Note: the PDK is modified. The flow below ran on ASAP7 with modified .lib files, in which the cells' delays, pin capacitances and power were randomly rescaled. The results are therefore not those of the original ASAP7. The other PDK files (.lef, .gds, wire RC) are unchanged.

`src/rtl/op_dispatch_pkg.sv`:
```
// Shared types and widths for the op_dispatch issue stage.
// Opcode encodings not listed here are legal on the bus and execute on the ALU.
package op_dispatch_pkg;

  localparam int unsigned OPND_W = 8;   // operand / store data width
  localparam int unsigned ADDR_W = 12;  // load/store address width
  localparam int unsigned RES_W  = 16;  // result / writeback data width

  typedef enum logic [3:0] {
    OP_NOP   = 4'h0,
    OP_ADD   = 4'h1,
    OP_SUB   = 4'h2,
    OP_MUL   = 4'h3,
    OP_AND   = 4'h4,
    OP_OR    = 4'h5,
    OP_XOR   = 4'h6,
    OP_LOAD  = 4'h8,
    OP_STORE = 4'h9
  } opcode_t;

endpackage

```
`src/rtl/op_dispatch.sv`:
```
// op_dispatch: single-issue dispatcher in front of the ALU, load and store units.
// Accepts one decoded instruction on a valid/ready handshake, holds the chosen
// unit's start until its end, then emits a one-cycle tagged writeback pulse.
//
// Ports:
//   clk, rst                  clock, asynchronous active-low reset
//   instr_*                   upstream instruction handshake and payload
//   alu_* / start_alu / end_alu / result_alu         ALU interface
//   ld_addr / start_load / end_load / result_load    load unit interface
//   st_addr / st_data / start_store / end_store      store unit interface
//   wb_valid / wb_tag / wb_data / wb_is_store        register-file writeback
//   busy                      instruction in flight (EXEC or WB)
//   err                       watchdog abort marker on the writeback pulse
//
// Build option: define OP_DISPATCH_WATCHDOG_EN to abort an EXEC that lasts
// TIMEOUT cycles without an end_* (writes back 16'hFFFF with err=1).
// Without it EXEC waits indefinitely and err is tied low.
//
// All outputs are flops loaded from the next-state decode, so they change
// only on clk and clear asynchronously with rst.
module op_dispatch
  import op_dispatch_pkg::*;
#(
  parameter int unsigned TAG_W   = 4,
  parameter int unsigned TIMEOUT = 255
) (
  input  logic              clk,
  input  logic              rst,
  input  logic              instr_valid,
  output logic              instr_ready,
  input  opcode_t           instr_op,
  input  logic [OPND_W-1:0] instr_a,
  input  logic [OPND_W-1:0] instr_b,
  input  logic [ADDR_W-1:0] instr_addr,
  input  logic [TAG_W-1:0]  instr_tag,
  output logic [OPND_W-1:0] alu_a,
  output logic [OPND_W-1:0] alu_b,
  output opcode_t           alu_op,
  output logic              start_alu,
  input  logic              end_alu,
  input  logic [RES_W-1:0]  result_alu,
  output logic [ADDR_W-1:0] ld_addr,
  output logic              start_load,
  input  logic              end_load,
  input  logic [RES_W-1:0]  result_load,
  output logic [ADDR_W-1:0] st_addr,
  output logic [OPND_W-1:0] st_data,
  output logic              start_store,
  input  logic              end_store,
  output logic              wb_valid,
  output logic [TAG_W-1:0]  wb_tag,
  output logic [RES_W-1:0]  wb_data,
  output logic              wb_is_store,
  output logic              busy,
  output logic              err
);

  typedef enum logic [1:0] {
    S_IDLE = 2'd0,
    S_EXEC = 2'd1,
    S_WB   = 2'd2
  } state_t;

  state_t            state_q, state_d;
  opcode_t           op_q, op_d;
  logic [OPND_W-1:0] a_q, a_d, b_q, b_d;
  logic [ADDR_W-1:0] addr_q, addr_d;
  logic [TAG_W-1:0]  tag_q, tag_d;
  logic [RES_W-1:0]  res_q, res_d;

  logic              end_sel;
  logic [RES_W-1:0]  res_sel;
  logic              go_alu, go_load, go_store, in_wb;

`ifdef OP_DISPATCH_WATCHDOG_EN
  localparam int unsigned WD_W = (TIMEOUT > 255) ? $clog2(TIMEOUT + 1) : 8;
  logic [WD_W-1:0] wd_q;
  logic            abort_q, abort_d;
  logic            timeout_hit;

  // wd_q holds (EXEC cycles so far - 1); it is 0 in the first EXEC cycle.
  assign timeout_hit = (wd_q == WD_W'(TIMEOUT - 1));

  // Watchdog counter: zero outside EXEC, so it restarts on every EXEC entry.
  always_ff @(posedge clk or negedge rst) begin
    if (!rst) begin
      wd_q <= '0;
    end else if (state_q == S_EXEC) begin
      wd_q <= wd_q + WD_W'(1);
    end else begin
      wd_q <= '0;
    end
  end
`else
  logic unused_timeout;
  assign unused_timeout = ^TIMEOUT;
`endif

  // Completion and result of the unit selected by the latched opcode;
  // end_* from the other units is never looked at.
  always_comb begin
    end_sel = 1'b0;
    res_sel = '0;
    case (op_q)
      OP_LOAD: begin
        end_sel = end_load;
        res_sel = result_load;
      end
      OP_STORE: begin
        end_sel = end_store;
        res_sel = '0;
      end
      default: begin
        end_sel = end_alu;
        res_sel = result_alu;
      end
    endcase
  end

  // Next-state and payload capture.
  always_comb begin
    state_d = state_q;
    op_d    = op_q;
    a_d     = a_q;
    b_d     = b_q;
    addr_d  = addr_q;
    tag_d   = tag_q;
    res_d   = res_q;
`ifdef OP_DISPATCH_WATCHDOG_EN
    abort_d = abort_q;
`endif
    case (state_q)
      S_IDLE: begin
        if (instr_valid && instr_ready) begin
          op_d   = instr_op;
          a_d    = instr_a;
          b_d    = instr_b;
          addr_d = instr_addr;
          tag_d  = instr_tag;
`ifdef OP_DISPATCH_WATCHDOG_EN
          abort_d = 1'b0;
`endif
          if (instr_op == OP_NOP) begin
            res_d   = '0;
            state_d = S_WB;
          end else begin
            state_d = S_EXEC;
          end
        end
      end
      S_EXEC: begin
        if (end_sel) begin
          res_d   = res_sel;
          state_d = S_WB;
        end
`ifdef OP_DISPATCH_WATCHDOG_EN
        else if (timeout_hit) begin
          res_d   = '1;
          abort_d = 1'b1;
          state_d = S_WB;
        end
`endif
      end
      // WB always returns to IDLE, which keeps every start low for the
      // cycle after EXEC so the units can drop back to idle.
      S_WB:    state_d = S_IDLE;
      default: state_d = S_IDLE;
    endcase
  end

  // Output decode from the next state; loaded into the output flops below.
  always_comb begin
    go_alu   = 1'b0;
    go_load  = 1'b0;
    go_store = 1'b0;
    if (state_d == S_EXEC) begin
      case (op_d)
        OP_LOAD:  go_load  = 1'b1;
        OP_STORE: go_store = 1'b1;
        default:  go_alu   = 1'b1;
      endcase
    end
    in_wb = (state_d == S_WB);
  end

  // State and captured payload.
  always_ff @(posedge clk or negedge rst) begin
    if (!rst) begin
      state_q <= S_IDLE;
      op_q    <= OP_NOP;
      a_q     <= '0;
      b_q     <= '0;
      addr_q  <= '0;
      tag_q   <= '0;
      res_q   <= '0;
    end else begin
      state_q <= state_d;
      op_q    <= op_d;
      a_q     <= a_d;
      b_q     <= b_d;
      addr_q  <= addr_d;
      tag_q   <= tag_d;
      res_q   <= res_d;
    end
  end

  // Output flops; unit-side payloads are zero unless that unit is started.
  always_ff @(posedge clk or negedge rst) begin
    if (!rst) begin
      instr_ready <= 1'b0;
      busy        <= 1'b0;
      start_alu   <= 1'b0;
      alu_a       <= '0;
      alu_b       <= '0;
      alu_op      <= OP_NOP;
      start_load  <= 1'b0;
      ld_addr     <= '0;
      start_store <= 1'b0;
      st_addr     <= '0;
      st_data     <= '0;
      wb_valid    <= 1'b0;
      wb_tag      <= '0;
      wb_data     <= '0;
      wb_is_store <= 1'b0;
    end else begin
      instr_ready <= (state_d == S_IDLE);
      busy        <= (state_d != S_IDLE);
      start_alu   <= go_alu;
      alu_a       <= go_alu ? a_d : '0;
      alu_b       <= go_alu ? b_d : '0;
      alu_op      <= go_alu ? op_d : OP_NOP;
      start_load  <= go_load;
      ld_addr     <= go_load ? addr_d : '0;
      start_store <= go_store;
      st_addr     <= go_store ? addr_d : '0;
      st_data     <= go_store ? b_d : '0;
      wb_valid    <= in_wb;
      wb_tag      <= in_wb ? tag_d : '0;
      wb_data     <= in_wb ? res_d : '0;
      wb_is_store <= in_wb && (op_d == OP_STORE);
    end
  end

`ifdef OP_DISPATCH_WATCHDOG_EN
  // Abort marker and err strobe; err only accompanies an aborted writeback.
  always_ff @(posedge clk or negedge rst) begin
    if (!rst) begin
      abort_q <= 1'b0;
      err     <= 1'b0;
    end else begin
      abort_q <= abort_d;
      err     <= in_wb && abort_d;
    end
  end
`else
  assign err = 1'b0;
`endif

endmodule

```
`config.mk`:
```
export PLATFORM = asap7
export DESIGN_NAME = op_dispatch
export DESIGN_NICKNAME = d
export VERILOG_FILES = /design/src/rtl/op_dispatch_pkg.sv /design/src/rtl/op_dispatch.sv
export SDC_FILE = /design/constraint.sdc
export NUM_CORES = 1
export LEC_CHECK = 0
export BUFFER_PORTS_ARGS = -buffer_cell BUFx2_ASAP7_75t_R
export CAP_MARGIN = 20
export CORE_MARGIN = 1.2
export CORE_UTILIZATION = 30
export CORNER = WC
export CTS_BUF_LIST = BUFx16f_ASAP7_75t_R
export DETAILED_ROUTE_END_ITERATION = 6
export PLACE_DENSITY_LB_ADDON = 0.25
export SYNTH_ARGS = -nofsm -noshare
export SYNTH_HDL_FRONTEND = slang
export SYNTH_SLANG_ARGS = --single-unit
export WC_NLDM_LIB_FILES = /design/modified/asap7sc7p5t_AO_RVT_SS_nldm_211120.lib /design/modified/asap7sc7p5t_INVBUF_RVT_SS_nldm_220122.lib /design/modified/asap7sc7p5t_OA_RVT_SS_nldm_211120.lib /design/modified/asap7sc7p5t_SIMPLE_RVT_SS_nldm_211120.lib /design/modified/asap7sc7p5t_SEQ_RVT_SS_nldm_220123.lib
```
`constraint.sdc`:
```
# times in ps, capacitances in fF
create_clock -name clk -period 1060 [get_ports clk]
set_input_delay 106 -clock clk [delete_from_list [all_inputs] [get_ports clk]]
set_output_delay 106 -clock clk [all_outputs]
set_load 1 [all_outputs]
```
`asap7_excerpts/config.mk`:
```
# From asap7/config.mk (excerpt)
# A value set with ?= is a default, which the design's own settings replace.
export DONT_USE_CELLS          = *x1p*_ASAP7* *xp*_ASAP7*
export DONT_USE_CELLS          += SDF* ICG*
export PLACE_DENSITY ?= 0.60
export MIN_ROUTING_LAYER       ?= M2
export MIN_CLK_ROUTING_LAYER   ?= M4
export MAX_ROUTING_LAYER       ?= M7
```
`asap7_excerpts/tech.lef`:
```
# From asap7/lef/asap7_tech_1x_201209.lef (excerpt)
LAYER M2
  TYPE ROUTING ;
  DIRECTION HORIZONTAL ;
  WIDTH 0.018 ;
  PITCH 0.045 0.036 ;
END M2
LAYER M3
  TYPE ROUTING ;
  DIRECTION VERTICAL ;
  PITCH 0.036 ;
  WIDTH 0.018 ;
END M3
LAYER M4
  TYPE ROUTING ;
  DIRECTION HORIZONTAL ;
  PITCH 0.048 ;
  WIDTH 0.024 ;
END M4
LAYER M5
  TYPE ROUTING ;
  DIRECTION VERTICAL ;
  PITCH 0.048 ;
  WIDTH 0.024 ;
END M5
LAYER M6
  TYPE ROUTING ;
  DIRECTION HORIZONTAL ;
  PITCH 0.064 ;
  WIDTH 0.032 ;
END M6
LAYER M7
  TYPE ROUTING ;
  DIRECTION VERTICAL ;
  PITCH 0.064 ;
  WIDTH 0.032 ;
  TYPE ROUTING ;
  DIRECTION VERTICAL ;
END M7
# From asap7/lef/asap7sc7p5t_28_R_1x_220121a.lef (excerpt)
SITE asap7sc7p5t
  CLASS CORE ;
  SIZE 0.054 BY 0.270 ;
END asap7sc7p5t
```
`asap7_excerpts/setRC.tcl`:
```
# From asap7/setRC.tcl (excerpt)
# kohm/um and fF/um, for estimates until the routed wires are extracted.
set_layer_rc -layer M2 -resistance 4.62311E-02 -capacitance 1.84542E-01
set_layer_rc -layer M3 -resistance 3.63251E-02 -capacitance 1.53955E-01
set_layer_rc -layer M4 -resistance 2.03083E-02 -capacitance 1.89434E-01
set_layer_rc -layer M5 -resistance 1.93005E-02 -capacitance 1.71593E-01
set_layer_rc -layer M6 -resistance 1.18619E-02 -capacitance 1.76146E-01
set_layer_rc -layer M7 -resistance 1.25311E-02 -capacitance 1.47030E-01
set_wire_rc -signal -resistance 3.23151E-02 -capacitance 1.73323E-01
set_wire_rc -clock -resistance 5.13971E-02 -capacitance 1.44549E-01
```
`asap7_excerpts/modified/cells.lib`:
```
/* modified .lib: these are not the original PDK's values */
/* An excerpt, not the whole library; the values are the modified ones that the flow read. It holds,
   for a selection of cell families, the type with the most total area after synthesis of the first
   run. It also covers part of the worst setup path after layout of the first run. Delay tables are
   given for some arcs of that path, cut to the rows and columns near its slews and loads. Of an
   arc's conditions, only those that set its delay on the path are kept. Further tables are
   examples, with their first few index points only. All files have the units and conditions of the
   first. Other cells, attributes and tables are omitted. */
/* /design/modified/asap7sc7p5t_AO_RVT_SS_nldm_211120.lib (modified) */
library (asap7sc7p5t_AO_RVT_SS_nldm_211120) {
  delay_model : table_lookup;
  capacitive_load_unit (1,ff);
  leakage_power_unit : "1pW";
  time_unit : "1ps";
  voltage_unit : "1V";
  nom_voltage : 0.63;
  lu_table_template (delay_template_7x7_x1) {
    variable_1 : input_net_transition;
    variable_2 : total_output_net_capacitance;
  }
  cell (AO21x1_ASAP7_75t_R) {
    area : 0.08748;
    leakage_power () {
      value : 1515.79;
    }
    pin (Y) {
      direction : output;
      function : "(A1 * A2) + (B)";
      timing () {
        related_pin : "A1";
        timing_sense : positive_unate;
        timing_type : combinational;
        cell_fall (delay_template_7x7_x1) {
          index_1 ("80, 160");
          index_2 ("2.88, 5.76, 11.52");
          values ( \
            "71.0849, 88.1039, 120.489", \
            "85.3853, 102.444, 135.132" \
          );
        }
      }
    }
    pin (A1) {
      direction : input;
      capacitance : 0.720308;
      rise_capacitance : 0.720308;
      fall_capacitance : 0.709884;
    }
    pin (A2) {
      direction : input;
      capacitance : 0.739553;
      rise_capacitance : 0.73922;
      fall_capacitance : 0.739553;
    }
    pin (B) {
      direction : input;
      capacitance : 0.740797;
      rise_capacitance : 0.735477;
      fall_capacitance : 0.740797;
    }
  }
}
/* /design/modified/asap7sc7p5t_INVBUF_RVT_SS_nldm_220122.lib (modified) */
library (asap7sc7p5t_INVBUF_RVT_SS_nldm_211120) {
  lu_table_template (delay_template_7x7_x1) {
    variable_1 : input_net_transition;
    variable_2 : total_output_net_capacitance;
  }
  cell (BUFx2_ASAP7_75t_R) {
    area : 0.0729;
    leakage_power () {
      value : 1546.44;
    }
    pin (Y) {
      direction : output;
      function : "A";
    }
    pin (A) {
      direction : input;
      capacitance : 0.744555;
      rise_capacitance : 0.744555;
      fall_capacitance : 0.744371;
    }
  }
  cell (BUFx5_ASAP7_75t_R) {
    area : 0.11664;
    pin (Y) {
      direction : output;
      function : "A";
      timing () {
        related_pin : "A";
        timing_sense : positive_unate;
        timing_type : combinational;
        cell_rise (delay_template_7x7_x1) {
          index_1 ("80, 160");
          index_2 ("46.08, 92.16, 184.32");
          values ( \
            "127.789, 195.515, 330.997", \
            "147.986, 215.881, 351.123" \
          );
        }
      }
    }
    pin (A) {
      direction : input;
      capacitance : 0.863646;
      rise_capacitance : 0.863581;
      fall_capacitance : 0.863646;
    }
  }
  cell (INVx1_ASAP7_75t_R) {
    area : 0.04374;
    leakage_power () {
      value : 374.794;
    }
    pin (Y) {
      direction : output;
      function : "!A";
      timing () {
        related_pin : "A";
        timing_sense : negative_unate;
        timing_type : combinational;
        cell_rise (delay_template_7x7_x1) {
          index_1 ("5, 10");
          index_2 ("0.72, 1.44, 2.88");
          values ( \
            "12.7181, 18.7178, 30.5647", \
            "14.983, 21.0241, 32.8846" \
          );
        }
      }
    }
    pin (A) {
      direction : input;
      capacitance : 0.584554;
      rise_capacitance : 0.584554;
      fall_capacitance : 0.583893;
    }
  }
}
/* /design/modified/asap7sc7p5t_OA_RVT_SS_nldm_211120.lib (modified) */
library (asap7sc7p5t_OA_RVT_SS_nldm_211120) {
  lu_table_template (delay_template_7x7_x1) {
    variable_1 : input_net_transition;
    variable_2 : total_output_net_capacitance;
  }
  power_lut_template (power_template_7x7_x1) {
    variable_1 : input_transition_time;
    variable_2 : total_output_net_capacitance;
  }
  cell (OA21x2_ASAP7_75t_R) {
    area : 0.10206;
    leakage_power () {
      value : 2745.25;
    }
    pin (Y) {
      direction : output;
      function : "(A1 * B) + (A2 * B)";
      internal_power () {
        related_pin : "B";
        when : "(!A1 * A2)";
        rise_power (power_template_7x7_x1) {
          index_1 ("5, 10");
          index_2 ("1.44, 2.88, 5.76");
          values ( \
            "0.0839689, 0.0876576, 0.0910943", \
            "0.0827941, 0.0863528, 0.0898487" \
          );
        }
      }
    }
    pin (A1) {
      direction : input;
      capacitance : 0.584826;
      rise_capacitance : 0.579497;
      fall_capacitance : 0.584826;
    }
    pin (A2) {
      direction : input;
      capacitance : 0.618933;
      rise_capacitance : 0.618933;
      fall_capacitance : 0.618045;
    }
    pin (B) {
      direction : input;
      capacitance : 0.606033;
      rise_capacitance : 0.606033;
      fall_capacitance : 0.599124;
    }
  }
  cell (OAI22x1_ASAP7_75t_R) {
    area : 0.1458;
    pin (Y) {
      direction : output;
      function : "(!A1 * !A2) + (!B1 * !B2)";
      timing () {
        related_pin : "A2";
        timing_sense : negative_unate;
        timing_type : combinational;
        when : "(!A1 * B1 * !B2)";
        cell_rise (delay_template_7x7_x1) {
          index_1 ("40, 80");
          index_2 ("0.72, 1.44");
          values ( \
            "36.9756, 45.5776", \
            "47.2024, 58.4686" \
          );
        }
      }
    }
    pin (A1) {
      direction : input;
      capacitance : 1.12447;
      rise_capacitance : 1.11549;
      fall_capacitance : 1.12447;
    }
    pin (A2) {
      direction : input;
      capacitance : 1.28226;
      rise_capacitance : 1.28226;
      fall_capacitance : 1.27997;
    }
    pin (B1) {
      direction : input;
      capacitance : 1.0262;
      rise_capacitance : 1.0262;
      fall_capacitance : 1.02334;
    }
    pin (B2) {
      direction : input;
      capacitance : 1.18386;
      rise_capacitance : 1.18386;
      fall_capacitance : 1.17127;
    }
  }
}
/* /design/modified/asap7sc7p5t_SIMPLE_RVT_SS_nldm_211120.lib (modified) */
library (asap7sc7p5t_SIMPLE_RVT_SS_nldm_211120) {
  lu_table_template (delay_template_7x7_x1) {
    variable_1 : input_net_transition;
    variable_2 : total_output_net_capacitance;
  }
  power_lut_template (power_template_7x7_x1) {
    variable_1 : input_transition_time;
    variable_2 : total_output_net_capacitance;
  }
  cell (AND3x1_ASAP7_75t_R) {
    area : 0.08748;
    leakage_power () {
      value : 1010.23;
    }
    pin (Y) {
      direction : output;
      function : "(A * B * C)";
      internal_power () {
        related_pin : "C";
        rise_power (power_template_7x7_x1) {
          index_1 ("5, 10");
          index_2 ("0.72, 1.44");
          values ( \
            "0.0516934, 0.0536144", \
            "0.0504598, 0.052338" \
          );
        }
      }
    }
    pin (A) {
      direction : input;
      capacitance : 0.823002;
      rise_capacitance : 0.820569;
      fall_capacitance : 0.823002;
    }
    pin (B) {
      direction : input;
      capacitance : 0.766699;
      rise_capacitance : 0.766699;
      fall_capacitance : 0.752976;
    }
    pin (C) {
      direction : input;
      capacitance : 0.765514;
      rise_capacitance : 0.765514;
      fall_capacitance : 0.749139;
    }
  }
  cell (AND4x1_ASAP7_75t_R) {
    area : 0.10206;
    pin (Y) {
      direction : output;
      function : "(A * B * C * D)";
      timing () {
        related_pin : "A";
        timing_sense : positive_unate;
        timing_type : combinational;
        cell_rise (delay_template_7x7_x1) {
          index_1 ("80, 160, 320");
          index_2 ("0.72, 1.44, 2.88");
          values ( \
            "69.1449, 77.045, 90.303", \
            "86.0265, 94.0682, 107.508", \
            "111.136, 119.613, 133.5" \
          );
        }
      }
    }
    pin (A) {
      direction : input;
      capacitance : 0.829592;
      rise_capacitance : 0.828604;
      fall_capacitance : 0.829592;
    }
    pin (B) {
      direction : input;
      capacitance : 0.766412;
      rise_capacitance : 0.766412;
      fall_capacitance : 0.753198;
    }
    pin (C) {
      direction : input;
      capacitance : 0.760964;
      rise_capacitance : 0.760964;
      fall_capacitance : 0.745452;
    }
    pin (D) {
      direction : input;
      capacitance : 0.789721;
      rise_capacitance : 0.789721;
      fall_capacitance : 0.772203;
    }
  }
  cell (NAND2x1_ASAP7_75t_R) {
    area : 0.08748;
    leakage_power () {
      value : 826.119;
    }
    pin (Y) {
      direction : output;
      function : "(!A) + (!B)";
    }
    pin (A) {
      direction : input;
      capacitance : 1.30411;
      rise_capacitance : 1.30411;
      fall_capacitance : 1.25831;
    }
    pin (B) {
      direction : input;
      capacitance : 1.30347;
      rise_capacitance : 1.30334;
      fall_capacitance : 1.30347;
    }
  }
  cell (NAND2x2_ASAP7_75t_R) {
    area : 0.1458;
    pin (Y) {
      direction : output;
      function : "(!A) + (!B)";
      timing () {
        related_pin : "A";
        timing_sense : negative_unate;
        timing_type : combinational;
        cell_rise (delay_template_7x7_x1) {
          index_1 ("40, 80, 160");
          index_2 ("2.88, 5.76, 11.52");
          values ( \
            "61.9402, 80.2893, 115.84", \
            "83.5707, 107.209, 144.176", \
            "113.707, 145.839, 196.277" \
          );
        }
      }
    }
    pin (A) {
      direction : input;
      capacitance : 2.52562;
      rise_capacitance : 2.52562;
      fall_capacitance : 2.43977;
    }
    pin (B) {
      direction : input;
      capacitance : 2.69444;
      rise_capacitance : 2.69444;
      fall_capacitance : 2.69118;
    }
  }
  cell (NOR2x1_ASAP7_75t_R) {
    area : 0.08748;
    leakage_power () {
      value : 1203.75;
    }
    pin (Y) {
      direction : output;
      function : "(!A * !B)";
    }
    pin (A) {
      direction : input;
      capacitance : 1.23167;
      rise_capacitance : 1.19615;
      fall_capacitance : 1.23167;
    }
    pin (B) {
      direction : input;
      capacitance : 1.25191;
      rise_capacitance : 1.25191;
      fall_capacitance : 1.24965;
    }
  }
  cell (NOR2x2_ASAP7_75t_R) {
    area : 0.1458;
    pin (Y) {
      direction : output;
      function : "(!A * !B)";
      timing () {
        related_pin : "B";
        timing_sense : negative_unate;
        timing_type : combinational;
        cell_fall (delay_template_7x7_x1) {
          index_1 ("40, 80, 160");
          index_2 ("1.44, 2.88, 5.76");
          values ( \
            "30.1078, 37.6862, 49.4438", \
            "40.696, 51.2761, 67.5165", \
            "55.9677, 70.6196, 93.3243" \
          );
        }
      }
    }
    pin (A) {
      direction : input;
      capacitance : 2.37127;
      rise_capacitance : 2.30369;
      fall_capacitance : 2.37127;
    }
    pin (B) {
      direction : input;
      capacitance : 2.52466;
      rise_capacitance : 2.52466;
      fall_capacitance : 2.52136;
    }
  }
  cell (OR4x1_ASAP7_75t_R) {
    area : 0.10206;
    leakage_power () {
      value : 1146.57;
    }
    pin (Y) {
      direction : output;
      function : "(A) + (B) + (C) + (D)";
      timing () {
        related_pin : "A";
        timing_sense : positive_unate;
        timing_type : combinational;
        cell_rise (delay_template_7x7_x1) {
          index_1 ("5, 10, 20");
          index_2 ("0.72, 1.44");
          values ( \
            "23.1998, 29.0726", \
            "25.4551, 31.329", \
            "29.7103, 35.5964" \
          );
        }
      }
    }
    pin (A) {
      direction : input;
      capacitance : 0.592767;
      rise_capacitance : 0.592767;
      fall_capacitance : 0.589752;
    }
    pin (B) {
      direction : input;
      capacitance : 0.545572;
      rise_capacitance : 0.538725;
      fall_capacitance : 0.545572;
    }
    pin (C) {
      direction : input;
      capacitance : 0.541263;
      rise_capacitance : 0.532803;
      fall_capacitance : 0.541263;
    }
    pin (D) {
      direction : input;
      capacitance : 0.561692;
      rise_capacitance : 0.551361;
      fall_capacitance : 0.561692;
    }
  }
  cell (TIEHIx1_ASAP7_75t_R) {
    area : 0.04374;
    leakage_power () {
      value : 0.84639;
    }
    pin (H) {
      direction : output;
      function : "1";
    }
  }
}
/* /design/modified/asap7sc7p5t_SEQ_RVT_SS_nldm_220123.lib (modified) */
library (asap7sc7p5t_SEQ_RVT_SS_nldm_220123) {
  lu_table_template (delay_template_7x7) {
    variable_1 : input_net_transition;
    variable_2 : total_output_net_capacitance;
  }
  power_lut_template (passive_power_template_7x1) {
    variable_1 : input_transition_time;
  }
  cell (DFFASRHQNx1_ASAP7_75t_R) {
    area : 0.37908;
    leakage_power () {
      value : 3804.17;
    }
    pin (QN) {
      direction : output;
      function : "IQN";
      timing () {
        related_pin : "CLK";
        timing_sense : non_unate;
        timing_type : rising_edge;
        cell_fall (delay_template_7x7) {
          index_1 ("10, 20, 40");
          index_2 ("2.88, 5.76");
          values ( \
            "195.638, 233.629", \
            "202.451, 240.459", \
            "215.242, 253.224" \
          );
        }
      }
    }
    pin (CLK) {
      direction : input;
      capacitance : 0.577196;
      rise_capacitance : 0.577196;
      fall_capacitance : 0.576417;
      internal_power () {
        when : "(!D * !RESETN * !SETN * !QN)";
        rise_power (passive_power_template_7x1) {
          index_1 ("5, 10");
          values ( \
            "0.18255, 0.181199" \
          );
        }
      }
    }
    pin (D) {
      direction : input;
      capacitance : 0.701989;
      rise_capacitance : 0.701989;
      fall_capacitance : 0.693852;
    }
    pin (RESETN) {
      direction : input;
      capacitance : 0.936353;
      rise_capacitance : 0.936353;
      fall_capacitance : 0.932418;
    }
    pin (SETN) {
      direction : input;
      capacitance : 1.36513;
      rise_capacitance : 1.36513;
      fall_capacitance : 1.36445;
    }
    ff (IQN,IQNN) {
      clear : "!SETN";
      clocked_on : "CLK";
      next_state : "!D";
      preset : "!RESETN";
    }
  }
}
```
Results with the modified .lib:
# --- Use of the excerpt's cells after synthesis of the first run ---
synth_cell_usage:
  columns: ["cell", "count", "area_um2"]
  rows:
  - ["DFFASRHQNx1", 116, 43.973]
  - ["AND3x1", 55, 4.811]
  - ["OA21x2", 41, 4.184]
  - ["INVx1", 85, 3.718]
  - ["NAND2x1", 37, 3.237]
  - ["BUFx2", 32, 2.333]
  - ["AO21x1", 19, 1.662]
  - ["AND4x1", 13, 1.327]
  - ["OR4x1", 2, 0.204]
  - ["NOR2x1", 2, 0.175]
  - ["NAND2x2", 1, 0.146]
  - ["NOR2x2", 1, 0.146]
  - ["OAI22x1", 1, 0.146]
  - ["TIEHIx1", 1, 0.044]
  - ["other types (12)", 49, 5.205]
  - ["all cells", 455, 71.311]

# --- Slew, load and delay along the final worst setup path of the first run ---
# Extracted parasitics: loads include the wires, and delays are computed at the effective capacitance, not at the whole load.
layout_path_start:
  path_type: "reg2reg"
  launch_clock_arrival_ps: 109.7
layout_path_arcs:
  columns: ["cell", "pins", "edges", "wire_delay_in_ps", "input_transition_ps", "load_cap_fF", "cell_delay_ps"]
  rows:
  - ["DFFASRHQNx1", "CLK -> QN", "rise -> fall", 0.0, 20.7, 4.03, 217.9]
  - ["NAND2x2", "A -> Y", "fall -> rise", 0.4, 135.3, 4.04, 116.1]
  - ["NOR2x2", "B -> Y", "rise -> fall", 0.4, 130.5, 3.96, 71.0]
  - ["AO21x1", "A1 -> Y", "fall -> fall", 0.2, 91.2, 3.55, 76.9]
  - ["OAI22x1", "A2 -> Y", "fall -> rise", 0.3, 52.3, 0.88, 42.2]
  - ["BUFx5", "A -> Y", "rise -> rise", 0.0, 86.5, 54.68, 133.9]
  - ["AND4x1", "A -> Y", "rise -> rise", 17.6, 209.4, 0.83, 95.0]
layout_path_end:
  t_arrival_ps: 881.7
  required_ps: 1104.9
  setup_slack_ps: 223.2

Results with the modified .lib:
==> results.sh, run 1 <==
export IMPL_outcome="finished clean"
export IMPL_fin_nets=775
export IMPL_ctsHoldBuffers=1
export IMPL_clock_sinks=116
export IMPL_final_antenna_net_count=0
export IMPL_slew_viol_final=0
export IMPL_final_setup_tns_ps=0
export IMPL_p_sw_mw=0.168
export IMPL_max_slew_margin_pct=16.5
export IMPL_rows=56
export IMPL_clockBufferDepth=2
export IMPL_worstPathRequired_ps=1105
export IMPL_grt_pass1_wl_mm=2.37
export IMPL_drc=0
export IMPL_port_buffers=152
export IMPL_setup_viol=0
export IMPL_drtIter0Drc=111
export IMPL_viasPerCell=5.64
export IMPL_grt_overflow_total=0
export IMPL_path_clk_slew_ps=21
export IMPL_yosys_area_top_type="DFFASRHQNx1"
export IMPL_p_int_mw=0.200
export IMPL_layout_drive_gt1_share_pct=36.8
export IMPL_finalWirelength_mm=1.50
export IMPL_fin_crit_ps=837
export IMPL_switching_share_pct=45.5
export IMPL_grt_max_degree=82
export IMPL_powerDensity_nw_per_um2=3910
export IMPL_seqPwrFrac_pct=32.9
export IMPL_h_tree_depth=4
export IMPL_endpoint_kind="register"
export IMPL_ys_warn_count=1
export IMPL_critPathArrivalTime_ps=882
export IMPL_max_cap_violations=0
export IMPL_first_global_vias=4640
export IMPL_clk_latency_ps=110
export IMPL_worst_pin_slew_ps=267
export IMPL_skew_ps=9.80
export IMPL_synth_area_leaders="DFFASRHQNx1 (62%), AND3x1 (6.7%), OA21x2 (5.9%)"
export IMPL_synth_cell_types=26
export IMPL_leakage_nw=778
export IMPL_start_util_pct=30.8
export IMPL_wl_per_cell_um=1.82
export IMPL_drt_first_pass_iters=2
export IMPL_io_pin_count=154
export IMPL_final_min_period_over_clock_period_pct=78.9
export IMPL_cts_setup_buffers=0
export IMPL_cts_resized=0
export IMPL_avgSynthCellArea_um2=0.157
export IMPL_syn_area_um2=71.3
export IMPL_gp_congestion=0.528
export IMPL_timing_hold_violations_final=0
export IMPL_crit_fanout=56
export IMPL_timing_fmax_mhz=1200
export IMPL_antenna_cells=0
export IMPL_ir_drop_mv=1.72
export IMPL_cts_buffers=17
export IMPL_synthCells=455
export IMPL_dp_cells=793
export IMPL_stdcell_count=826
export IMPL_hp_class="input pin to async pin"
export IMPL_ys_seq_area_share_pct=61.7
export IMPL_grt_util_all_layers_pct=5.89
export IMPL_pwr_share_clk_pct=32.9
export IMPL_rsz0062_at_grt="false"
export IMPL_cts_root_buf="BUFx16f"
export IMPL_coreArea_um2=232
export IMPL_crit_type="register to register"
export IMPL_die_x_um=17.8
export IMPL_ys_ff_latch=116
export IMPL_die_h_um=17.8
export IMPL_die_area_um2=317
export IMPL_yosysTopAreaCellShare_pct=61.7
export IMPL_areaGrowthSynthToFinish_pct=32.2
export IMPL_cts_tree="built"
export IMPL_start_kind="register"
export IMPL_pwr_share_comb_pct=34.3
export IMPL_dp_hpwl_mm=1.11
export IMPL_vias=4658
==> layout by cell type, fill, tap and decap left out, drive strengths merged <==
master,Yosys,routed
CKINVDC,0,3
TIELO,1,1
OR4,2,2
AND5,1,1
AND3,55,55
AND4,13,13
OA21,41,41
AOI21,2,2
AO21,20,20
TIEHI,1,116
INV,87,99
DFFASRHQN,116,116
NAND2,38,38
AND2,25,25
BUF,48,177
NOR2,3,3
OAI22,1,1
OR2,1,1
==> worst paths after layout <==
| path | startpoint | endpoint | slack (ps) | cells after the start |
|---|---|---|---|---|
| worst min-delay path | rst | wb_data[4] | 14 | 2 |
| max in group asynchronous | rst | st_data[5] | 746 | 3 |
| worst min register to register | a_q[0] | a_q[0] | 204 | 2 |
| worst max-delay path | op_q[2] | ld_addr[7] | 223 | 6 |
| min in group clk | instr_tag[1] | tag_q[1] | 39 | 2 |
| worst max register to register | op_q[2] | ld_addr[7] | 223 | 6 |
==> sequential cells by signal, indices dropped and copies added (netlist names), 8 cells and up <==
register	flops
alu_b	8
addr_q	12
ld_addr	12
b_q	8
alu_a	8
a_q	8
st_addr	12
st_data	8
wb_data	16
==> power by group through the flow <==
stage          Clock [mW]  Combinational [mW]  Sequential, mW
2_1_floorplan           0               0.117           0.120
6_report            0.121               0.126           0.121
3_5_place_dp            0               0.128           0.123
3_3_place_gp            0               0.126           0.123
5_1_grt             0.127               0.135           0.123
4_1_cts             0.123               0.128           0.121
==> per-stage QoR <==
step                      hold WS (ps)  instance area, µm²  utilization (%)  power, mW  setup slack (ps)
after floorplan                   53.7                76.3                -      0.238               293
after global placement             123                86.8             37.4      0.248               243
after detailed placement           122                86.8             37.4      0.250               227
after CTS                         27.4                94.3             40.7      0.372               223
after global routing              16.8                94.3             40.7      0.385               199
final                             14.1                94.3             40.7      0.369               223
==> synth_stat cells, drive strengths merged <==
cell	count
TIEHI	1
OR4	2
AND4	13
OAI22	1
INV	87
AO21	20
AND2	25
OR2	1
AND5	1
TIELO	1
AOI21	2
DFFASRHQN	116
NAND2	38
NOR2	3
AND3	55
OA21	41
BUF	48
==> worst max-delay path, cell delays in order (launching register included) <==
cell and delay (ps):
DFFASRHQNx1 218, NAND2x2 116, NOR2x2 71, AO21x1 77, OAI22x1 42, BUFx5 134
AND4x1 95
==> layout make-up <==
class                   count  area [µm²]
repair buffers            160        11.9
clock buffers              17        5.45
multi-input cells         202        18.8
flip-flops and latches    116        44.0
fillers                  1212         138
clock inverters            15        1.95
well taps                 112        3.27
inverters                  87        3.85
tie cells                 117        5.12
==> routing by layer <==
layer	routed length, µm	GRT usage, %	share of wire [%]	vias up
M1	-	-	-	1767
M2	543	11.8	36	2515
M3	728	11.6	49	259
M4	121	2.70	8.1	117
M5	107	2.91	7.1	0
M6	0	0	0	0
M7	0	0	0	-
==> cell families after synthesis <==
group,share of synthesized area [%]
flops,61.7
buf+inv,11.9
other cells,0.123
simple gates,17.4
compound gates,8.87
Note: power is estimated with default switching activity, not from simulation.
==> run 2, diff against run 1 <==
- ABC_AREA: default -> 1
- clock period: 1060 -> 870 ps (I/O delays scaled with it)
Results with the modified .lib:
==> results.sh, run 2 <==
export IMPL_synthTopCellsByCount="DFFASRHQNx1 (116), INVx1 (93), AND3x1 (52)"
export IMPL_yosysTopAreaCellShare_pct=64.2
export IMPL_reg2reg_to="st_addr[5]"
export IMPL_fin_area_um2=92.4
export IMPL_ir_drop_mv=2.14
export IMPL_slew_viol_final=0
export IMPL_worstPathRequired_ps=915
export IMPL_largest_reg_flops=16
export IMPL_ys_seq_area_share_pct=64.2
export IMPL_grt_overflow_total=0
export IMPL_yosysMostFrequentCell="DFFASRHQNx1"
export IMPL_clockBufferDepth=2
export IMPL_antenna_cells=0
export IMPL_final_min_period_over_clock_period_pct=86.6
export IMPL_grt_util_all_layers_pct=6.13
export IMPL_worst_path_stages=5
export IMPL_stdcell_count=816
export IMPL_clk_latency_ps=108
export IMPL_max_cap_violations=0
export IMPL_die_h_um=17.5
export IMPL_largest_register="wb_data"
export IMPL_crit_type="register to register"
export IMPL_crit_slowest_cell="DFFASRHQNx1"
export IMPL_crit_path_cell_trace="AND2x4, AND2x4, AOI21x1, AND4x2, AND3x1"
export IMPL_areaGrowthSynthToFinish_pct=35.0
export IMPL_drc=0
export IMPL_powerDensity_nw_per_um2=5150
export IMPL_worst_hold_slack_ps=3.94
export IMPL_fin_nets=769
export IMPL_p_sw_mw=0.228
export IMPL_die_x_um=17.5
export IMPL_drt_first_pass_iters=2
export IMPL_cts_root_buf="BUFx16f"
export IMPL_rows=55
export IMPL_cts_buffers=17
export IMPL_crit_end="st_addr[5]"
export IMPL_final_cell_mix="BUFx2 (154), DFFASRHQNx1 (116), TIEHIx1 (116)"
export IMPL_avgSynthCellArea_um2=0.161
export IMPL_rsz0062_at_grt="false"
export IMPL_r2r_setup_slack_ps=116
export IMPL_leakage_nw=738
export IMPL_wl_per_cell_um=1.87
export IMPL_io_pin_count=154
export IMPL_crit_top_cell="AND2x4"
export IMPL_pwr_share_clk_pct=29.7
export IMPL_synth_cell_types=24
export IMPL_endpoint_kind="register"
export IMPL_yosys_most_used_dff="DFFASRHQNx1"
export IMPL_place_area_um2=85.9
export IMPL_startpoint="state_q[1]"
export IMPL_setup_viol=0
export IMPL_die_area_um2=306
export IMPL_seqPwrFrac_pct=31.8
export IMPL_dp_hpwl_mm=1.12
export IMPL_final_setup_tns_ps=0
export IMPL_max_slew_margin_pct=20.0
export IMPL_synth_async_reset_ratio_pct=100
export IMPL_viasPerCell=5.78
export IMPL_reg2reg_depth=5
export IMPL_port_buffers=152
export IMPL_hp_class="input pin to async pin"
export IMPL_clock_sinks=116
export IMPL_layout_drive_gt1_share_pct=32.3
export IMPL_outcome="finished clean"
export IMPL_p_total_mw=0.476
export IMPL_finalWirelength_mm=1.52
export IMPL_timing_hold_violations_final=0
export IMPL_final_common_cell="BUFx2"
export IMPL_synthCells=426
export IMPL_syn_area_um2=68.5
export IMPL_cts_tree="built"
export IMPL_start_util_pct=30.7
export IMPL_dp_cells=785
export IMPL_wl_m3_um=659
export IMPL_start_kind="register"
export IMPL_coreArea_um2=223
export IMPL_gp_congestion=0.507
export IMPL_m2_length_um=622
export IMPL_fin_crit_ps=754
export IMPL_critPathMaxStageDelay_ps=202
export IMPL_worst_pin_slew_ps=256
export IMPL_drtIter0Drc=118
export IMPL_grt_max_degree=86
export IMPL_crit_fanout=22
export IMPL_path_clk_slew_ps=20
export IMPL_num_fill_cells=1117
export IMPL_final_antenna_net_count=0
export IMPL_switching_share_pct=47.8
export IMPL_critPathArrivalTime_ps=799
export IMPL_crit_family="simple AND/OR/NAND/NOR gates"
export IMPL_skew_ps=8.81
export IMPL_synth_area_leaders="DFFASRHQNx1 (64%), AND3x1 (6.6%), INVx1 (5.9%)"
export IMPL_h_tree_depth=4
export IMPL_regToRegStartpoint="state_q[1]"
export IMPL_first_global_vias=4489
export IMPL_grt_pass1_wl_mm=2.35
export IMPL_ys_warn_count=1
export IMPL_ys_ff_latch=116
export IMPL_p_int_mw=0.248
export IMPL_pwr_share_comb_pct=38.5
export IMPL_timing_fmax_mhz=1330
export IMPL_yosys_area_top_type="DFFASRHQNx1"
export IMPL_path_buf_inv=0
export IMPL_wl_m4_um=185
export IMPL_vias=4713
## run 2: changes by cell type in the layout (fill, tap and decap cells not counted), sizes merged, moves of 3 or more
cell     previous run  this run
OA21               41         0
AO32                0        16
AO21               20        28
CKINVDC             3         0
AND3               55        52
NAND2              38         6
AND2               25        34
AND4               13         2
NOR2                3        30
AOI21               2        11
INV                99       110
OAI21               0         5
## run 2: cells by family (layout without fill, tap and decap cells)
family	Yosys count	in the layout	synth area share, %
buffers and inverters	121	286	9.97
other	2	117	0.128
AOI/OAI and AO/OA	61	61	9.22
DFF	116	116	64.2
and+or+nand+nor	126	126	16.5
## run 2: area by class of cell
class	count	area (µm²)	area share (%)
sequential	116	44.0	47.6
tie	117	5.12	5.54
inverter	97	4.32	4.67
clock buffer	17	5.45	5.90
timing repair buffer	159	11.8	12.7
multi-input combinational	187	17.6	19.0
clock inverter	13	1.02	1.10
tap	110	3.21	3.47
## run 2: per-layer routing
metal	GRT usage (%)	vias to the layer above	share of wire, %
M7	0	-	0
M2	14.4	2580	41
M6	0	0	0
M4	3.12	68	12
M3	10.9	327	43
M5	2.07	0	3.7
M1	-	1738	-
## run 2: worst min-delay path by stage
stage | end | slack [ps] | cells after the start
4_1_cts | a_q[7] | 4 | 2
5_1_grt | a_q[7] | 6 | 2
6_report | alu_b[1] | 4 | 2
3_5_place_dp | start_alu | 105 | 1
3_3_place_gp | start_alu | 104 | 1
2_1_floorplan | a_q[0] | 35 | 0
## run 2: timing repair
action,4_1_cts,5_1_grt
gates resized for setup,0,0
setup buffers,0,0
hold buffers,1,0
endpoints found under the hold margin,73,0
setup endpoints to repair,0,0
## run 2: power by group through the flow
stage / sequential (mW) / combinational (mW) / clock, mW
floorplan: 0.152 / 0.153 / 0
global route: 0.154 / 0.196 / 0.148
CTS: 0.152 / 0.185 / 0.144
global placement: 0.153 / 0.184 / 0
finish: 0.152 / 0.183 / 0.141
detailed placement: 0.154 / 0.185 / 0
## run 2: metrics by stage
step,util (%),worst slack (ps)
3_3_place_gp,38.5,126
5_1_grt,41.5,96.5
4_1_cts,41.5,117
6_report,41.5,116
3_5_place_dp,38.5,118
2_1_floorplan,-,200
## run 2: worst register-to-register path, stage delays in order (launching register included)
cell and delay [ps]:
DFFASRHQNx1 202, AND2x4 80, AND2x4 71, AOI21x1 69, AND4x2 172, AND3x1 97
==> run 3, diff against run 2 <==
- GPL_TIMING_DRIVEN: default -> 0
Results with the modified .lib:
==> results.sh, run 3 (same netlist as run 2, synthesis figures left out) <==
export IMPL_ctsHoldBuffers=2
export IMPL_ir_drop_mv=1.93
export IMPL_hp_class="input pin to register"
export IMPL_cts_root_buf="BUFx16f"
export IMPL_worst_pin_slew_ps=132
export IMPL_drt_first_pass_iters=4
export IMPL_wl_per_cell_um=1.90
export IMPL_drtIter0Drc=92
export IMPL_worst_hold_slack_ps=8.88
export IMPL_grt_max_degree=51
export IMPL_leakage_nw=798
export IMPL_rows=55
export IMPL_cts_buffers=17
export IMPL_slew_viol_final=0
export IMPL_clockBufferDepth=2
export IMPL_fin_nets=790
export IMPL_pwr_share_clk_pct=28.7
export IMPL_final_antenna_net_count=0
export IMPL_coreArea_um2=223
export IMPL_final_min_period_over_clock_period_pct=83.9
export IMPL_p_sw_mw=0.236
export IMPL_grt_util_all_layers_pct=6.47
export IMPL_areaGrowthSynthToFinish_pct=39.3
export IMPL_setup_viol=0
export IMPL_clk_latency_ps=109
export IMPL_r2r_setup_slack_ps=140
export IMPL_outcome="finished clean"
export IMPL_grt_pass1_wl_mm=2.46
export IMPL_pwr_share_comb_pct=40.6
export IMPL_viasPerCell=5.64
export IMPL_p_total_mw=0.493
export IMPL_multiInputGateArea_um2=17.6
export IMPL_final_cell_mix="BUFx2 (164), DFFASRHQNx1 (116), TIEHIx1 (116)"
export IMPL_switching_share_pct=47.8
export IMPL_rsz0062_at_grt="false"
export IMPL_cts_setup_buffers=0
export IMPL_crit_fanout=10
export IMPL_die_x_um=17.5
export IMPL_cts_tree="built"
export IMPL_worstHoldStart="instr_a[5]"
export IMPL_dp_hpwl_mm=1.21
export IMPL_min_path_cells=2
export IMPL_antenna_cells=0
export IMPL_largest_reg_flops=16
export IMPL_die_area_um2=306
export IMPL_port_buffers=152
export IMPL_regToRegStartpoint="op_q[0]"
export IMPL_layout_drive_gt1_share_pct=34.4
export IMPL_gp_congestion=0.512
export IMPL_seqPwrFrac_pct=30.7
export IMPL_path_clk_slew_ps=20
export IMPL_final_common_cell="BUFx2"
export IMPL_worstPathRequired_ps=916
export IMPL_first_global_vias=4684
export IMPL_crit_type="register to register"
export IMPL_largest_register="wb_data"
export IMPL_p_int_mw=0.257
export IMPL_die_h_um=17.5
export IMPL_max_slew_margin_pct=58.7
export IMPL_whs_endpoint="a_q[5]"
export IMPL_start_kind="register"
export IMPL_fin_crit_ps=730
export IMPL_finalWirelength_mm=1.59
export IMPL_reg2reg_depth=8
export IMPL_vias=4718
export IMPL_io_pin_count=154
export IMPL_h_tree_depth=4
export IMPL_grt_overflow_total=0
export IMPL_num_fill_cells=1126
export IMPL_start_util_pct=30.7
export IMPL_timing_fmax_mhz=1370
export IMPL_max_cap_violations=0
export IMPL_critPathArrivalTime_ps=776
export IMPL_final_setup_tns_ps=0
export IMPL_skew_ps=9.82
export IMPL_seq_area_um2=44.0
export IMPL_drc=0
export IMPL_powerDensity_nw_per_um2=5170
export IMPL_clock_sinks=116
export IMPL_endpoint_kind="register"
export IMPL_timing_hold_violations_final=0
export IMPL_reg2reg_to="st_addr[6]"
-- run 3: cell count changes in the layout (fill, tap and decap cells not counted) --
cell     before  now
BUFx4f        0    2
BUFx16f      17   18
BUFx6f        0    3
BUFx12f       0    2
BUFx24        0    1
BUFx3         4    5
BUFx8         1    2
BUFx2       154  164
INVx1        94   93
INVx2         5    7
INVx3         5    4
-- run 3: final cells by class --
| cell class | instances | share of cell area [%] |
|---|---|---|
| well taps | 110 | 3.36 |
| plain buffers | 24 | 2.63 |
| multi-input cells | 187 | 18.4 |
| inverters | 97 | 4.53 |
| clock inverters | 13 | 1.07 |
| repair buffers | 156 | 12.8 |
| tie cells | 117 | 5.37 |
| flip-flops and latches | 116 | 46.1 |
| clock buffers | 17 | 5.72 |
-- run 3: worst max-delay path by stage --
stage / startpoint / to / slack (ps) / depth (start not counted)
2_1_floorplan: instr_ready / ld_addr[10] / 200 / 9
3_3_place_gp: op_q[0] / st_addr[9] / 143 / 8
3_5_place_dp: op_q[0] / st_addr[8] / 142 / 8
4_1_cts: op_q[0] / st_addr[6] / 138 / 8
5_1_grt: op_q[0] / st_addr[6] / 111 / 8
6_report: op_q[0] / st_addr[6] / 140 / 8
-- run 3: critical path: stages, from the launching register on --
cell         delay [ps]
DFFASRHQNx1         195
INVx1                69
NAND2x1              57
AND2x2               50
AOI21x1              31
OAI21x1              45
BUFx3                65
BUFx2                83
AND3x1               65
-- run 3: power by group through the flow --
stage	logic [mW]	clock network [mW]	registers, mW
2_1_floorplan	0.153	0	0.152
3_3_place_gp	0.201	0	0.153
3_5_place_dp	0.202	0	0.154
4_1_cts	0.204	0.144	0.152
5_1_grt	0.214	0.148	0.154
6_report	0.200	0.141	0.151
-- run 3: stage by stage --
stage               util (%)  instance area [µm²]  setup slack [ps]  std cells
global route            42.8                 95.4               111        837
CTS                     42.8                 95.4               138        837
detailed placement      39.8                 88.6               142        805
finish                  42.8                 95.4               140        837
global placement        39.4                 87.8               143        803
floorplan                  -                 73.5               200        541
-- run 3: per-layer routing --
metal | routed length [µm] | up-vias | GRT usage [%]
M7 | 0 | - | 0
M6 | 0 | 0 | 0
M5 | 63 | 0 | 2.08
M4 | 200 | 73 | 3.36
M3 | 716 | 341 | 12.1
M2 | 609 | 2524 | 14.6
M1 | - | 1780 | -
